--- src/rtl/sevenseg_scan_driver.sv ---
// -----------------------------------------------------------------------------
// sevenseg_scan_driver
//
// Time-multiplexed driver for an N-digit seven-segment display. A shadow copy
// of the packed hex word, decimal points and per-digit blank mask is captured
// on load. The digits are then scanned one slot at a time. Each slot lasts
// CLK_DIV cycles, and its first cycle is dark so no segment pattern bleeds
// into the neighbouring digit (ghosting).
//
// Parameters:
//   NUM_DIGITS     number of digits scanned (1..8)
//   CLK_DIV        clock cycles per digit slot (>= 2)
//   SEG_ACTIVE_LOW 1 = seg/dp driven low to light
//   AN_ACTIVE_LOW  1 = an driven low to select a digit
//
// Optional feature (compile-time macro LEADING_ZERO_BLANK_EN):
//   A digit above digit 0 is dark when its nibble and every higher nibble are
//   zero. Its decimal point still follows dp_in. When the macro is undefined,
//   zero nibbles show "0" and no suppression logic is built.
//
// Ports:
//   clk        in   system clock, rising edge
//   rst_n      in   asynchronous active-low reset
//   load       in   capture strobe for data_in / dp_in / blank_in
//   data_in    in   4*NUM_DIGITS packed nibbles, nibble k -> digit k (0 = right)
//   dp_in      in   decimal point per digit, 1 = lit
//   blank_in   in   1 = digit forced dark (still selected on an)
//   seg        out  segments {g,f,e,d,c,b,a}, registered
//   dp         out  decimal point segment, registered
//   an         out  one-hot digit enable, registered
//   frame_tick out  one-cycle pulse as the digit index wraps to 0
// -----------------------------------------------------------------------------
module sevenseg_scan_driver #(
  parameter int NUM_DIGITS     = 4,
  parameter int CLK_DIV        = 50000,
  parameter int SEG_ACTIVE_LOW = 0,
  parameter int AN_ACTIVE_LOW  = 1
) (
  input  logic                      clk,
  input  logic                      rst_n,
  input  logic                      load,
  input  logic [4*NUM_DIGITS-1:0]   data_in,
  input  logic [NUM_DIGITS-1:0]     dp_in,
  input  logic [NUM_DIGITS-1:0]     blank_in,
  output logic [6:0]                seg,
  output logic                      dp,
  output logic [NUM_DIGITS-1:0]     an,
  output logic                      frame_tick
);

  localparam int DIV_W = $clog2(CLK_DIV);
  localparam int IDX_W = (NUM_DIGITS > 1) ? $clog2(NUM_DIGITS) : 1;

  // Inactive output levels after polarity is applied.
  localparam logic [6:0]            SEG_OFF = {7{SEG_ACTIVE_LOW != 0}};
  localparam logic                  DP_OFF  = (SEG_ACTIVE_LOW != 0);
  localparam logic [NUM_DIGITS-1:0] AN_OFF  = {NUM_DIGITS{AN_ACTIVE_LOW != 0}};

  typedef enum logic {
    ST_BLANK = 1'b0,
    ST_DRIVE = 1'b1
  } state_t;

  // Hex nibble to active-high segments {g,f,e,d,c,b,a}.
  function automatic logic [6:0] decode_hex(input logic [3:0] nib);
    case (nib)
      4'h0:    decode_hex = 7'h3F;
      4'h1:    decode_hex = 7'h06;
      4'h2:    decode_hex = 7'h5B;
      4'h3:    decode_hex = 7'h4F;
      4'h4:    decode_hex = 7'h66;
      4'h5:    decode_hex = 7'h6D;
      4'h6:    decode_hex = 7'h7D;
      4'h7:    decode_hex = 7'h07;
      4'h8:    decode_hex = 7'h7F;
      4'h9:    decode_hex = 7'h6F;
      4'hA:    decode_hex = 7'h77;
      4'hB:    decode_hex = 7'h7C;
      4'hC:    decode_hex = 7'h39;
      4'hD:    decode_hex = 7'h5E;
      4'hE:    decode_hex = 7'h79;
      default: decode_hex = 7'h71;
    endcase
  endfunction

  state_t                  r_state, w_state_next;
  logic [DIV_W-1:0]        r_div, w_div_next;
  logic [IDX_W-1:0]        r_idx, w_idx_next;
  logic [4*NUM_DIGITS-1:0] r_data;
  logic [NUM_DIGITS-1:0]   r_dp_sh, r_blank;

  logic [6:0]              r_seg, w_seg_next;
  logic                    r_dp, w_dp_next;
  logic [NUM_DIGITS-1:0]   r_an, w_an_next;
  logic                    r_tick, w_tick_next;

  logic                    w_wrap, w_idx_last, w_dark;
  logic [3:0]              w_nib;
  logic [NUM_DIGITS-1:0]   w_onehot;
  logic [6:0]              w_seg_on;

`ifdef LEADING_ZERO_BLANK_EN
  // w_lz[k] = 1 when nibble k and every nibble above it are zero (k > 0).
  logic [NUM_DIGITS-1:0]   w_lz;

  always_comb begin
    logic v_zero_above;
    v_zero_above = 1'b1;
    w_lz         = '0;
    for (int k = NUM_DIGITS - 1; k >= 1; k--) begin
      v_zero_above = v_zero_above && (r_data[4*k +: 4] == 4'h0);
      w_lz[k]      = v_zero_above;
    end
  end

  assign w_dark = r_blank[r_idx] | w_lz[r_idx];
`else
  assign w_dark = r_blank[r_idx];
`endif

  assign w_wrap     = (r_div == DIV_W'(CLK_DIV - 1));
  assign w_idx_last = (r_idx == IDX_W'(NUM_DIGITS - 1));
  assign w_nib      = r_data[4*r_idx +: 4];

  // NOTE: every signal written here gets a default first, so no path leaves
  // it unassigned and no latch is inferred.
  always_comb begin
    w_div_next   = w_wrap ? '0 : r_div + DIV_W'(1);
    w_idx_next   = r_idx;
    w_state_next = r_state;
    w_onehot     = '0;
    w_seg_on     = 7'h00;
    w_seg_next   = SEG_OFF;
    w_dp_next    = DP_OFF;
    w_an_next    = AN_OFF;
    w_tick_next  = w_wrap & w_idx_last;

    if (w_wrap) begin
      w_idx_next = w_idx_last ? '0 : r_idx + IDX_W'(1);
    end

    case (r_state)
      ST_BLANK: w_state_next = ST_DRIVE;
      ST_DRIVE: if (w_wrap) w_state_next = ST_BLANK;
      default:  w_state_next = ST_BLANK;
    endcase

    // Output values for the current (divider, index); they land one cycle later.
    if (r_state == ST_DRIVE) begin
      w_onehot[r_idx] = 1'b1;
      w_seg_on        = w_dark ? 7'h00 : decode_hex(w_nib);
      w_an_next       = w_onehot ^ AN_OFF;
      w_seg_next      = w_seg_on ^ SEG_OFF;
      w_dp_next       = (r_dp_sh[r_idx] & ~r_blank[r_idx]) ^ DP_OFF;
    end
  end

  // NOTE: sequential state uses non-blocking assignments only, so every
  // register samples the values from before this edge.
  always_ff @(posedge clk or negedge rst_n) begin
    if (!rst_n) begin
      r_state    <= ST_BLANK;
      r_div      <= '0;
      r_idx      <= '0;
      r_data     <= '0;
      r_dp_sh    <= '0;
      r_blank    <= '0;
      r_seg      <= SEG_OFF;
      r_dp       <= DP_OFF;
      r_an       <= AN_OFF;
      r_tick     <= 1'b0;
    end else begin
      r_state    <= w_state_next;
      r_div      <= w_div_next;
      r_idx      <= w_idx_next;
      r_seg      <= w_seg_next;
      r_dp       <= w_dp_next;
      r_an       <= w_an_next;
      r_tick     <= w_tick_next;
      if (load) begin
        r_data   <= data_in;
        r_dp_sh  <= dp_in;
        r_blank  <= blank_in;
      end
    end
  end

  assign seg        = r_seg;
  assign dp         = r_dp;
  assign an         = r_an;
  assign frame_tick = r_tick;

endmodule

--- config.mk ---
export PLATFORM = ihp-sg13g2
export DESIGN_NAME = sevenseg_scan_driver
export DESIGN_NICKNAME = d
export VERILOG_FILES = /design/src/rtl/sevenseg_scan_driver.sv
export SDC_FILE = /design/constraint.sdc
export NUM_CORES = 1
export LEC_CHECK = 0
export BUFFER_PORTS_ARGS = -buffer_cell sg13g2_buf_2
export CAP_MARGIN = 40
export CORE_MARGIN = 18
export CORE_UTILIZATION = 55
export DETAILED_ROUTE_END_ITERATION = 10
export HOLD_SLACK_MARGIN = 0.15
export PLACE_DENSITY = 0.8
export SKIP_CTS_REPAIR_TIMING = 1
export SYNTH_ARGS = -nofsm -noshare
export SYNTH_HDL_FRONTEND = slang
export SYNTH_SLANG_ARGS = --single-unit
--- constraint.sdc ---
create_clock -name clk -period 1.29 [get_ports clk]
set_input_delay 0.0645 -clock clk [delete_from_list [all_inputs] [get_ports clk]]
set_output_delay 0.0645 -clock clk [all_outputs]
set_load 0.05 [all_outputs]
=== Word level (Yosys, flattened, before mapping) ===
Memory sizes are Yosys's and may differ from the RTL's.
Index checks and enable logic that the tools add are counted.

* Bits in latches: 0
* RAM bits: 0
* Logic and storage cells: 38
* Register bits: 56
* Input bits: 27
* Memories kept: 1
* ROM bits: 112

* Multipliers: 0
* Bitwise operators: 5
* Order comparisons: 2
* Shifts and indexed selects: 1
* Multiplexer cells: 14
* Equality and inequality tests: 2
* Add/subtract/negate cells: 2
* Div/mod/pow operators: 0
* Reductions and logical operators: 1

{| class="wikitable"
|+ Memories
! memory !! words !! width !! rd ports !! clocked after Yosys merged registers in !! wr ports !! line !! RTL
|-
| (no name shown) || 16 || 7 || 1 || 0 || 0 || 66 || <nowiki>case (nib)</nowiki>
|}

{| class="wikitable"
|+ Operator list
! kind !! count
|-
| 16-bit by 1-bit adder with 16-bit output, second input constant || 1
|-
| 16-bit == test, second input constant || 1
|-
| 16-bit two-way mux || 1
|-
| 16-bit by 5-bit variable part select with 4-bit output || 1
|-
| 7-bit two-way mux || 2
|-
| 1-bit two-way mux || 5
|-
| 1-bit binary-select mux with 2-bit select || 2
|-
| 4-bit two-way mux || 1
|-
| 4-bit NOT || 1
|-
| 2-bit by 3-bit < comparator with 1-bit output, second input constant || 1
|-
| 2-bit by 1-bit adder with 2-bit output, second input constant || 1
|-
| 1-bit bitwise AND || 2
|-
| 1-bit demux with 2-bit select || 1
|-
| 2-bit == test, second input constant || 1
|-
| 2-bit by 1-bit greater-or-equal comparator with 1-bit output, second input constant || 1
|-
| 2-bit two-way mux || 1
|-
| 1-bit NOT || 2
|-
| 1-bit one-hot mux with 2 select lines || 1
|-
| 1-bit logical AND || 1
|}

=== Longest topological paths before layout ===
Gate-level depths: netlist of the first run.

* Depth in word-level cells: 6
* Depth in mapped cells: 6

=== Least setup slack after synthesis of the first run ===
Ideal clock, no wire load.

* Path kind: reg-to-reg
* Start: reg r_idx[0]
* End: reg r_seg[1], in the netlist seg[1]
* Period minus slack after synthesis: 1.140 ns
* Library setup time: 0.139 ns
* Path buffers: 1
* Cell stages (with the launch flop): 6
* Slack: 0.150 ns
* Data arrival time: 1.001 ns
* Required time: 1.151 ns
* Cell sequence: dfrbpq_1 buf_16 mux4_1 inv_2 mux2_1 a221oi_1

* Word-level cells in the longest chain between the ends: 4

{| class="wikitable"
|+ Ends and longest elaborated chain
! element !! line !! RTL
|-
| from (decl) || 88 || <nowiki>logic [IDX_W-1:0] r_idx, w_idx_next;</nowiki>
|-
| from (signal assigned) || 175 || <nowiki>r_idx <= w_idx_next;</nowiki>
|-
| 16-bit by 5-bit variable part select with 4-bit output or 1-bit binary-select mux with 2-bit select (tied branches) || 123, 118 ||
|-
| memory 16 x 7 bit or 1-bit two-way mux (tied branches) || n/a ||
|-
| 7-bit two-way mux * || 151 || <nowiki>w_seg_on = w_dark ? 7'h00 : decode_hex(w_nib);</nowiki>
|-
| 7-bit two-way mux * || 149 || <nowiki>if (r_state == ST_DRIVE) begin</nowiki>
|-
| net w_seg_next[1] || 92 || <nowiki>logic [6:0] r_seg, w_seg_next;</nowiki>
|-
| to (signal assigned) || 176 || <nowiki>r_seg <= w_seg_next;</nowiki>
|-
| to (decl) || 92 ||
|}

The timed path passes the listed nets; every way through them passes the cells marked *. The select of a mux whose other input is x is not followed.
A chain may end at the register's enable or synchronous reset.

=== Worst setup path in the final report of the first run ===
* Start: reg r_idx[0]
* End: reg r_seg[3], in the netlist seg[3]

Same word-level chain as after synthesis.

==> results of run 1 <==
-- metal layers --
metal / GRT usage / vias to the layer above / wire (um)
Metal3: 0.09347 / 17 / 3072
Metal2: 0.1538 / 768 / 3930
Metal1: - / 919 / -
Metal4: 0 / 0 / 107
Metal5: 0 / - / 0
-- where the power goes --
group          switching [mW]  internal [mW]
Combinational           0.178          0.193
Clock                   0.345          0.257
Sequential             0.0306           2.43
-- logic make-up (layout without fill, tap and decap cells) --
family | count (synthesis) | after routing | share of synthesized area
xor gates and xnor gates | 16 | 16 | 0.05106
and+or+nand+nor | 57 | 57 | 0.1165
buffers and inverters | 21 | 112 | 0.03909
AOI/OAI and AO/OA | 13 | 13 | 0.03191
DFF | 56 | 56 | 0.6031
muxes | 32 | 32 | 0.1584
-- metrics by stage --
stage | cell area (um2) | util
after detailed placement | 4944 | 0.6302
after floorplan | 4549 | -
after global placement | 4944 | 0.6302
after global routing | 5565 | 0.7093
final | 5565 | 0.7093
after CTS | 5075 | 0.6469
-- worst register-to-register path: stages, from the launching register on --
cell	delay, ns
dfrbpq_2	0.27
mux4_1	0.33
inv_1	0.14
mux4_1	0.26
nor2_1	0.07
-- final cells by class --
class / count / area, um2
Inverter: 14 / 78.02
Timing Repair Buffer: 89 / 983.4
Sequential cell: 56 / 2745
Fill cell: 324 / 2281
Clock buffer: 9 / 130.6
Multi-Input combinational cell: 118 / 1628
-- worst max path at each step --
stage | cells after the start | end | from | slack [ns]
2_1_floorplan | 5 | seg[1] | r_idx[0] | 0.15
4_1_cts | 4 | seg[3] | r_idx[0] | -0.02
5_1_grt | 5 | seg[6] | r_idx[0] | -0.007
3_5_place_dp | 4 | seg[3] | r_idx[0] | -0.0005
6_report | 4 | seg[3] | r_idx[0] | 0.1
3_3_place_gp | 5 | seg[5] | r_idx[0] | 0.09
-- flip-flops by register name (all words and copies together), names as in the netlist --
name	count
seg	7
frame_tick	1
r_dp_sh	4
r_idx	2
r_state	1
an	4
r_blank	4
r_data	16
dp	1
r_div	16
-- cells in the final DEF (no fill, tap or decap) --
cell,netlist,routed
inv_1,13,13
nand4_1,5,5
or2_1,3,3
or3_1,3,3
o21ai_1,5,5
dlygate4sd3_1,0,29
nand3_1,1,1
mux4_1,7,7
and2_1,2,2
nand2_1,12,12
buf_4,1,9
and4_1,1,1
a21oi_1,3,3
mux2_1,25,25
xnor2_1,13,13
nor4_1,3,3
nand2b_1,3,3
dfrbpq_2,0,1
nor4_2,1,1
nor3_1,5,5
dfrbpq_1,56,55
and3_1,3,3
buf_1,3,19
buf_2,2,41
xor2_1,3,3
a221oi_1,5,5
nor2b_1,4,4
nor2_1,11,11
inv_2,1,1
==> flow_summary_export.csv, run 1 <==
group,metric,value,unit
worst_setup_path,crit_chain,"mux4_1, inv_1, mux4_1, nor2_1",
worst_setup_path,path_max_fanout,6,
routing,drt_first_pass_iters,4,
synth,synth_seq_cells,56,
timing,hold_slack,0.2524,ns
routing,viasPerCell,5.958,
pwr,leakagePower,185.5,nW
global_routing,grt_pass1_vias,1689,
synth,synth_top_area_share,0.6031,
synth,synth_seq_area_share,0.6031,
cells_and_area,syn2layout_area_growth,22.34,%
cells_and_area,antenna_cells,0,
global_routing,grt_max_degree,9,
global_routing,grt_overflow,0,
timing,hold_viol,0,
worst_setup_path,cp_top_family,"multiplexers",
global_routing,grt_usage,0.05997,
clock_tree,clk_pin_slew,0.05,ns
timing,setup_tns,0,ns
worst_setup_path,r2r_end,"seg[3]",
worst_setup_path,cp_data_arrival_time,1.30,ns
worst_setup_path,cp_slowest_stage_delay,0.33,ns
timing,worst_slack,0.09673,ns
clock_tree,insertion_delay,0.23,ns
timing,period_needed,1.193,ns
pwr,cellPowerDensity,616.2,nW/um2
timing,max_freq,0.8380,GHz
synth,synth-main-ff-cell,"dfrbpq_1",
timing,fanout_violations,0,
timing,slew_headroom,0.8864,
synth,synth_common_cells,"dfrbpq_1 (56), mux2_1 (25), inv_1 (13), xnor2_1 (13), nand2_1 (12)",
clock_tree,cts_buffers,9,
die,initial_core_util,0.5798,
timing,setup_viol,0,
pwr,ir_worst_vdd,0.004062,V
clock_tree,cts_buffer_depth,2,
placed_design,io_buffer_count,39,
placed_design,gp_congestion,0.5077,
worst_setup_path,reg2reg_depth,4,
worst_setup_path,r2r-start,"r_idx[0]",
routing,drc_errors,0,
synth,syn_avg_cell_area,23.33,um2
clock_tree,cts_tree,"built",
worst_setup_path,critPathLaunchType,"flop",
timing,finalCritPeriodShare,0.9250,
hold_path,hold_depth,3,
routing,routedWlPerCell,24.86,um
run,drv_cap,0,
hold_path,hold_end,"r_data[2]",
synth,yosys_warnings,1,
cells_and_area,drive_gt1_frac,0.1853,
hold_path,min-delay-start,"load",
synth,ys_top_cells_by_area,"dfrbpq_1 (60%), mux2_1 (10%), mux4_1 (5.9%), xnor2_1 (4.1%), nand2_1 (1.9%)",
die,fp.dieH,126.9,um
routing,ant_nets,0,
synth,ys_types,28,
routing,drt_iter0_drc,64,
clock_tree,clkSinkCount,56,
cells_and_area,finalNonFillerCells,286,
outcome,status,"completed",
synth,netlist_area,4549,um2
timing,worst_slew_pin_slew,0.2848,ns
clock_tree,htreeDepth,3,
worst_setup_path,endpoint_kind,"flop",
die,ioPinCount,40,
clock_tree,cts-root-buf,"buf_4",
worst_setup_path,path_common_cell,"mux4_1",
pwr,p_total,3.429,mW
global_routing,grt_pass1_wl,10.58,mm
timing,slew_viol_final,0,
global_routing,antenna_found_initial,0,
routing,num_vias,1704,
worst_setup_path,cp_slowest_cell,"mux4_1",
synth,synth.most_common_cell,"dfrbpq_1",
die,dieArea,16110,um2
cells_and_area,fin_nets,315,
placed_design,dp_hpwl,5.126,mm
synth,syn_inst,195,
hold_path,hold_path_class,"input pin to flop",
worst_setup_path,path_buf_inv,1,
synth,synth_top_area_cell,"dfrbpq_1",
worst_setup_path,critical_path_required,1.39,ns
timing,fin_worst_skew,0.005517,ns
die,fp-row-count,23,
die,core,7845,um2
placed_design,pre_cts_slack,-0.0005133,ns
die,fp.dieW,126.9,um
die,taps,0,
synth,syn-num-nets,222,
routing,wl,7.110,mm
placed_design,dp.cells,246,
worst_setup_path,crit_type,"flop to flop",
worst_setup_path,reg2reg_slack,0.1,ns
No activity file was read; power rests on OpenSTA's default activity.
==> run 2, diff against run 1 <==
--- a/config.mk
+++ b/config.mk
@@ -7,8 +7,9 @@
 export LEC_CHECK = 0
 export BUFFER_PORTS_ARGS = -buffer_cell sg13g2_buf_2
 export CAP_MARGIN = 40
-export CORE_MARGIN = 18
+export CORE_MARGIN = 22
 export CORE_UTILIZATION = 55
+export CTS_CLUSTER_DIAMETER = 40
 export DETAILED_ROUTE_END_ITERATION = 10
 export HOLD_SLACK_MARGIN = 0.15
 export PLACE_DENSITY = 0.8
==> flow_summary_export.csv, run 2 (same netlist as run 1, synthesis figures left out) <==
group,metric,value,unit
pwr,cellPowerDensity,615.9,nW/um2
hold_path,hold_depth,3,
worst_setup_path,endpoint_kind,"flop",
timing,hold_viol,0,
timing,fanout_violations,0,
global_routing,grt_pass1_vias,1674,
worst_setup_path,critPathLaunchType,"flop",
cells_and_area,finalNonFillerCells,286,
cells_and_area,postLayoutCoreUtil,0.7076,
run,drv_cap,0,
placed_design,gp_congestion,0.5011,
die,core,7887,um2
timing,hold_slack,0.2442,ns
die,initial_core_util,0.5767,
worst_setup_path,r2r_end,"r_div[13]",
routing,wl_metal2,4.799,mm
hold_path,hold_path_class,"input pin to flop",
global_routing,grt_pass1_wl,10.55,mm
die,dieArea,18210,um2
worst_setup_path,crit_type,"flop to flop",
worst_setup_path,critical_path_required,1.41,ns
cells_and_area,syn2layout_area_growth,22.70,%
outcome,status,"completed",
placed_design,dp_hpwl,5.369,mm
timing,worst_slew_pin_slew,0.3050,ns
timing,fin_worst_skew,0.004981,ns
timing,period_needed,1.187,ns
pwr,ir_worst_vdd,0.004022,V
die,taps,0,
clock_tree,cts_buffers,9,
routing,ant_nets,0,
global_routing,grt_max_degree,9,
die,ioPinCount,40,
die,fp.dieH,134.9,um
cells_and_area,fin_nets,315,
cells_and_area,final_common_cell,"dfrbpq_1",
hold_path,hold_end,"r_data[9]",
die,fp-row-count,23,
clock_tree,htreeDepth,3,
placed_design,dp.cells,246,
routing,wl_metal4,226,um
worst_setup_path,cp_data_arrival_time,1.30,ns
routing,wl,8.132,mm
cells_and_area,n_fill_cell,334,
cells_and_area,drive_gt1_frac,0.1888,
cells_and_area,final_cell_mix,"dfrbpq_1 (55), buf_2 (41), dlygate4sd3_1 (30), mux2_1 (25), buf_1 (17)",
placed_design,io_buffer_count,39,
pwr,leakagePower,186.8,nW
routing,viasPerCell,6.297,
routing,drt_iter0_drc,126,
global_routing,grt_overflow,0,
clock_tree,clk_pin_slew,0.05,ns
clock_tree,insertion_delay,0.23,ns
timing,setup_tns,0,ns
timing,finalCritPeriodShare,0.9202,
global_routing,antenna_found_initial,0,
routing,num_vias,1801,
global_routing,grt_usage,0.05412,
clock_tree,cts_tree,"built",
worst_setup_path,r2r-start,"r_div[0]",
clock_tree,cts_buffer_depth,2,
timing,worst_slack,0.1030,ns
timing,slew_headroom,0.8784,
timing,setup_viol,0,
clock_tree,cts-root-buf,"buf_4",
worst_setup_path,reg2reg_slack,0.10,ns
clock_tree,clkSinkCount,56,
placed_design,pre_cts_slack,0.05605,ns
routing,drc_errors,0,
timing,slew_viol_final,0,
timing,max_freq,0.8425,GHz
cells_and_area,antenna_cells,0,
routing,routedWlPerCell,28.43,um
routing,wl_metal3,3.107,mm
worst_setup_path,reg2reg_depth,4,
timing,rsz0062_at_grt,"false",
die,fp.dieW,134.9,um
hold_path,min-delay-start,"load",
routing,drt_first_pass_iters,4,
worst_setup_path,path_max_fanout,6,
## run 2: cell count changes in the layout (fill, tap and decap cells not counted)
cell	delta
buf_1	-2
dlygate4sd3_1	+1
buf_4	+1
## run 2: final cells by class
cell class                 instances  area [um2]  area share
sequential                        56        2745      0.4919
multi-input combinational        118        1628      0.2916
timing repair buffer              89       999.7      0.1791
clock buffer                       9       130.6     0.02341
inverter                          14       78.02     0.01398
## run 2: how the worst max path moves through the flow
stage               startpoint   endpoint  slack, ns  depth (start not counted)
detailed placement    r_idx[0]     seg[1]       0.06                          5
global route          r_div[0]  r_div[15]       0.02                          4
CTS                   r_idx[0]     seg[1]       0.04                          5
floorplan             r_idx[0]     seg[1]       0.15                          5
global placement      r_idx[0]     seg[1]       0.10                          5
finish                r_div[0]  r_div[13]       0.10                          4
## run 2: report_power, final
group          internal [mW]  switching (mW)
Sequential              2.43          0.0357
Combinational          0.197           0.182
Clock                  0.257           0.339
## run 2: routing by layer
| layer | share of wire | track usage |
|---|---|---|
| Metal3 | 0.38 | 0.07566 |
| Metal4 | 0.028 | 0 |
| Metal2 | 0.59 | 0.1507 |
| Metal5 | 0 | 0 |
## run 2: critical path: stages, from the launching register on
cell and delay [ns]:
dfrbpq_1 0.24, nand4_1 0.26, nor4_2 0.26, nand4_1 0.19, xnor2_1 0.12
## run 2: through the flow
stage	cell area, um2	total power [mW]
finish	5581	3.438
global route	5581	3.533
CTS	5075	3.371
detailed placement	4944	2.792
global placement	4944	2.785
floorplan	4549	2.674
==> run 3, diff against run 2 <==
==> constraint.sdc (replaced) <==
create_clock -name clk -period 1.29 [get_ports clk]
set_input_delay 0.129 -clock clk [delete_from_list [all_inputs] [get_ports clk]]
set_output_delay 0.129 -clock clk [all_outputs]
set_load 0.05 [all_outputs]
==> flow_summary_export.csv, run 3 (same netlist as run 1, synthesis figures left out) <==
group,metric,value,unit
routing,routedWlPerCell,27.67,um
hold_path,hold_path_class,"input pin to flop",
clock_tree,cts_tree,"built",
worst_setup_path,path_max_fanout,6,
timing,fanout_violations,0,
die,initial_core_util,0.5767,
die,core,7887,um2
routing,drt_iter0_drc,116,
timing,setup_viol,0,
die,ioPinCount,40,
die,dieArea,18210,um2
timing,slew_headroom,0.8751,
die,fp.dieW,134.9,um
timing,period_needed,1.209,ns
die,fp-row-count,23,
cells_and_area,final_common_cell,"dfrbpq_1",
timing,max_freq,0.8271,GHz
global_routing,antenna_found_initial,0,
worst_setup_path,crit_type,"flop to flop",
timing,slew_viol_final,0,
global_routing,grt_usage,0.05446,
pwr,pwr-share-seq,0.717,
routing,ant_nets,0,
routing,viasPerCell,6.160,
global_routing,grt_pass1_vias,1633,
pwr,clock_power_share,0.179,
routing,num_vias,1731,
timing,rsz0062_at_grt,"false",
timing,hold_viol,0,
cells_and_area,syn2layout_area_growth,20.70,%
die,fp.dieH,134.9,um
timing,finalCritPeriodShare,0.9372,
global_routing,grt_overflow,0,
clock_tree,cts_buffer_depth,2,
routing,drt_first_pass_iters,4,
pwr,power_switching,0.5669,mW
timing,setup_tns,0,ns
run,drv_cap,0,
cells_and_area,drive_gt1_frac,0.1851,
global_routing,grt_pass1_wl,10.60,mm
cells_and_area,final_cell_mix,"dfrbpq_1 (55), buf_2 (40), mux2_1 (25), dlygate4sd3_1 (25), buf_1 (19)",
pwr,cellPowerDensity,624.4,nW/um2
pwr,leakagePower,189.2,nW
clock_tree,htreeDepth,3,
routing,wl,7.774,mm
worst_setup_path,endpoint_kind,"flop",
pwr,power_frac_comb,0.104,
outcome,status,"completed",
placed_design,gp_congestion,0.5005,
clock_tree,clk_pin_slew,0.05,ns
clock_tree,insertion_delay,0.24,ns
worst_setup_path,cp_data_arrival_time,1.33,ns
clock_tree,cts_buffers,9,
worst_setup_path,critPathLaunchType,"flop",
timing,fin_worst_skew,0.009151,ns
cells_and_area,fin_nets,310,
pwr,p_total,3.428,mW
die,taps,0,
worst_setup_path,critical_path_required,1.41,ns
clock_tree,clkSinkCount,56,
pwr,p_sw_frac,0.1654,
routing,drc_errors,0,
placed_design,dp_hpwl,5.400,mm
placed_design,io_buffer_count,39,
cells_and_area,antenna_cells,0,
timing,worst_slew_pin_slew,0.3132,ns
pwr,internal-power,2.861,mW
clock_tree,cts-root-buf,"buf_4",
global_routing,grt_max_degree,9,
pwr,ir_worst_vdd,0.003497,V
-- run 3: changes by cell type in the layout (fill, tap and decap cells not counted) --
cell / previous run / this run
dlygate4sd3_1: 30 / 25
buf_4: 10 / 9
buf_1: 17 / 19
buf_2: 41 / 40
-- run 3: area by class of cell --
cell class / instances / area [um2]
clock buffers: 9 / 130.6
fillers: 349 / 2397
inverters: 14 / 78.02
multi-input cells: 118 / 1628
flip-flops and latches: 56 / 2745
repair buffers: 84 / 909.0
-- run 3: power by group through the flow --
stage | Sequential, mW | Combinational, mW | Clock [mW]
3_3_place_gp | 2.49 | 0.298 | 0
6_report | 2.46 | 0.356 | 0.614
3_5_place_dp | 2.49 | 0.305 | 0
2_1_floorplan | 2.54 | 0.138 | 0
4_1_cts | 2.46 | 0.307 | 0.619
5_1_grt | 2.46 | 0.379 | 0.679
-- run 3: final timing paths --
path                                from  depth (start not counted)  slack, ns   endpoint
worst max register to register  r_div[0]                          4       0.08  r_div[15]
worst min-delay path                load                          2       0.18  r_data[1]
worst min register to register  r_div[3]                          1       0.30   r_div[3]
max in group asynchronous          rst_n                          4       0.37  r_data[1]
min in group asynchronous          rst_n                          2       0.48   r_div[1]
worst max-delay path            r_div[0]                          4       0.08  r_div[15]
-- run 3: worst max-delay path, stage by stage (launching register included) --
cell and delay, ns:
dfrbpq_1 0.25, and4_1 0.23, nand4_1 0.32, or3_1 0.22, a21oi_1 0.07
-- run 3: stage by stage --
stage	area, um2	std cells	utilization	hold WS, ns	worst slack [ns]
floorplan	4549	195	-	0.2260	0.1499
global placement	4950	247	0.6276	0.2821	0.1037
detailed placement	4950	247	0.6276	0.2851	0.05352
CTS	5080	256	0.6441	0.06523	0.04065
global route	5490	281	0.6961	0.1780	0.004465
finish	5490	281	0.6961	0.1847	0.08096
-- run 3: per-layer routing --
metal	global-route usage	vias to the layer above	wire (um)
Metal5	0	-	0
Metal4	0	0	226
Metal3	0.07369	30	2852
Metal2	0.1549	794	4695
Metal1	-	907	-
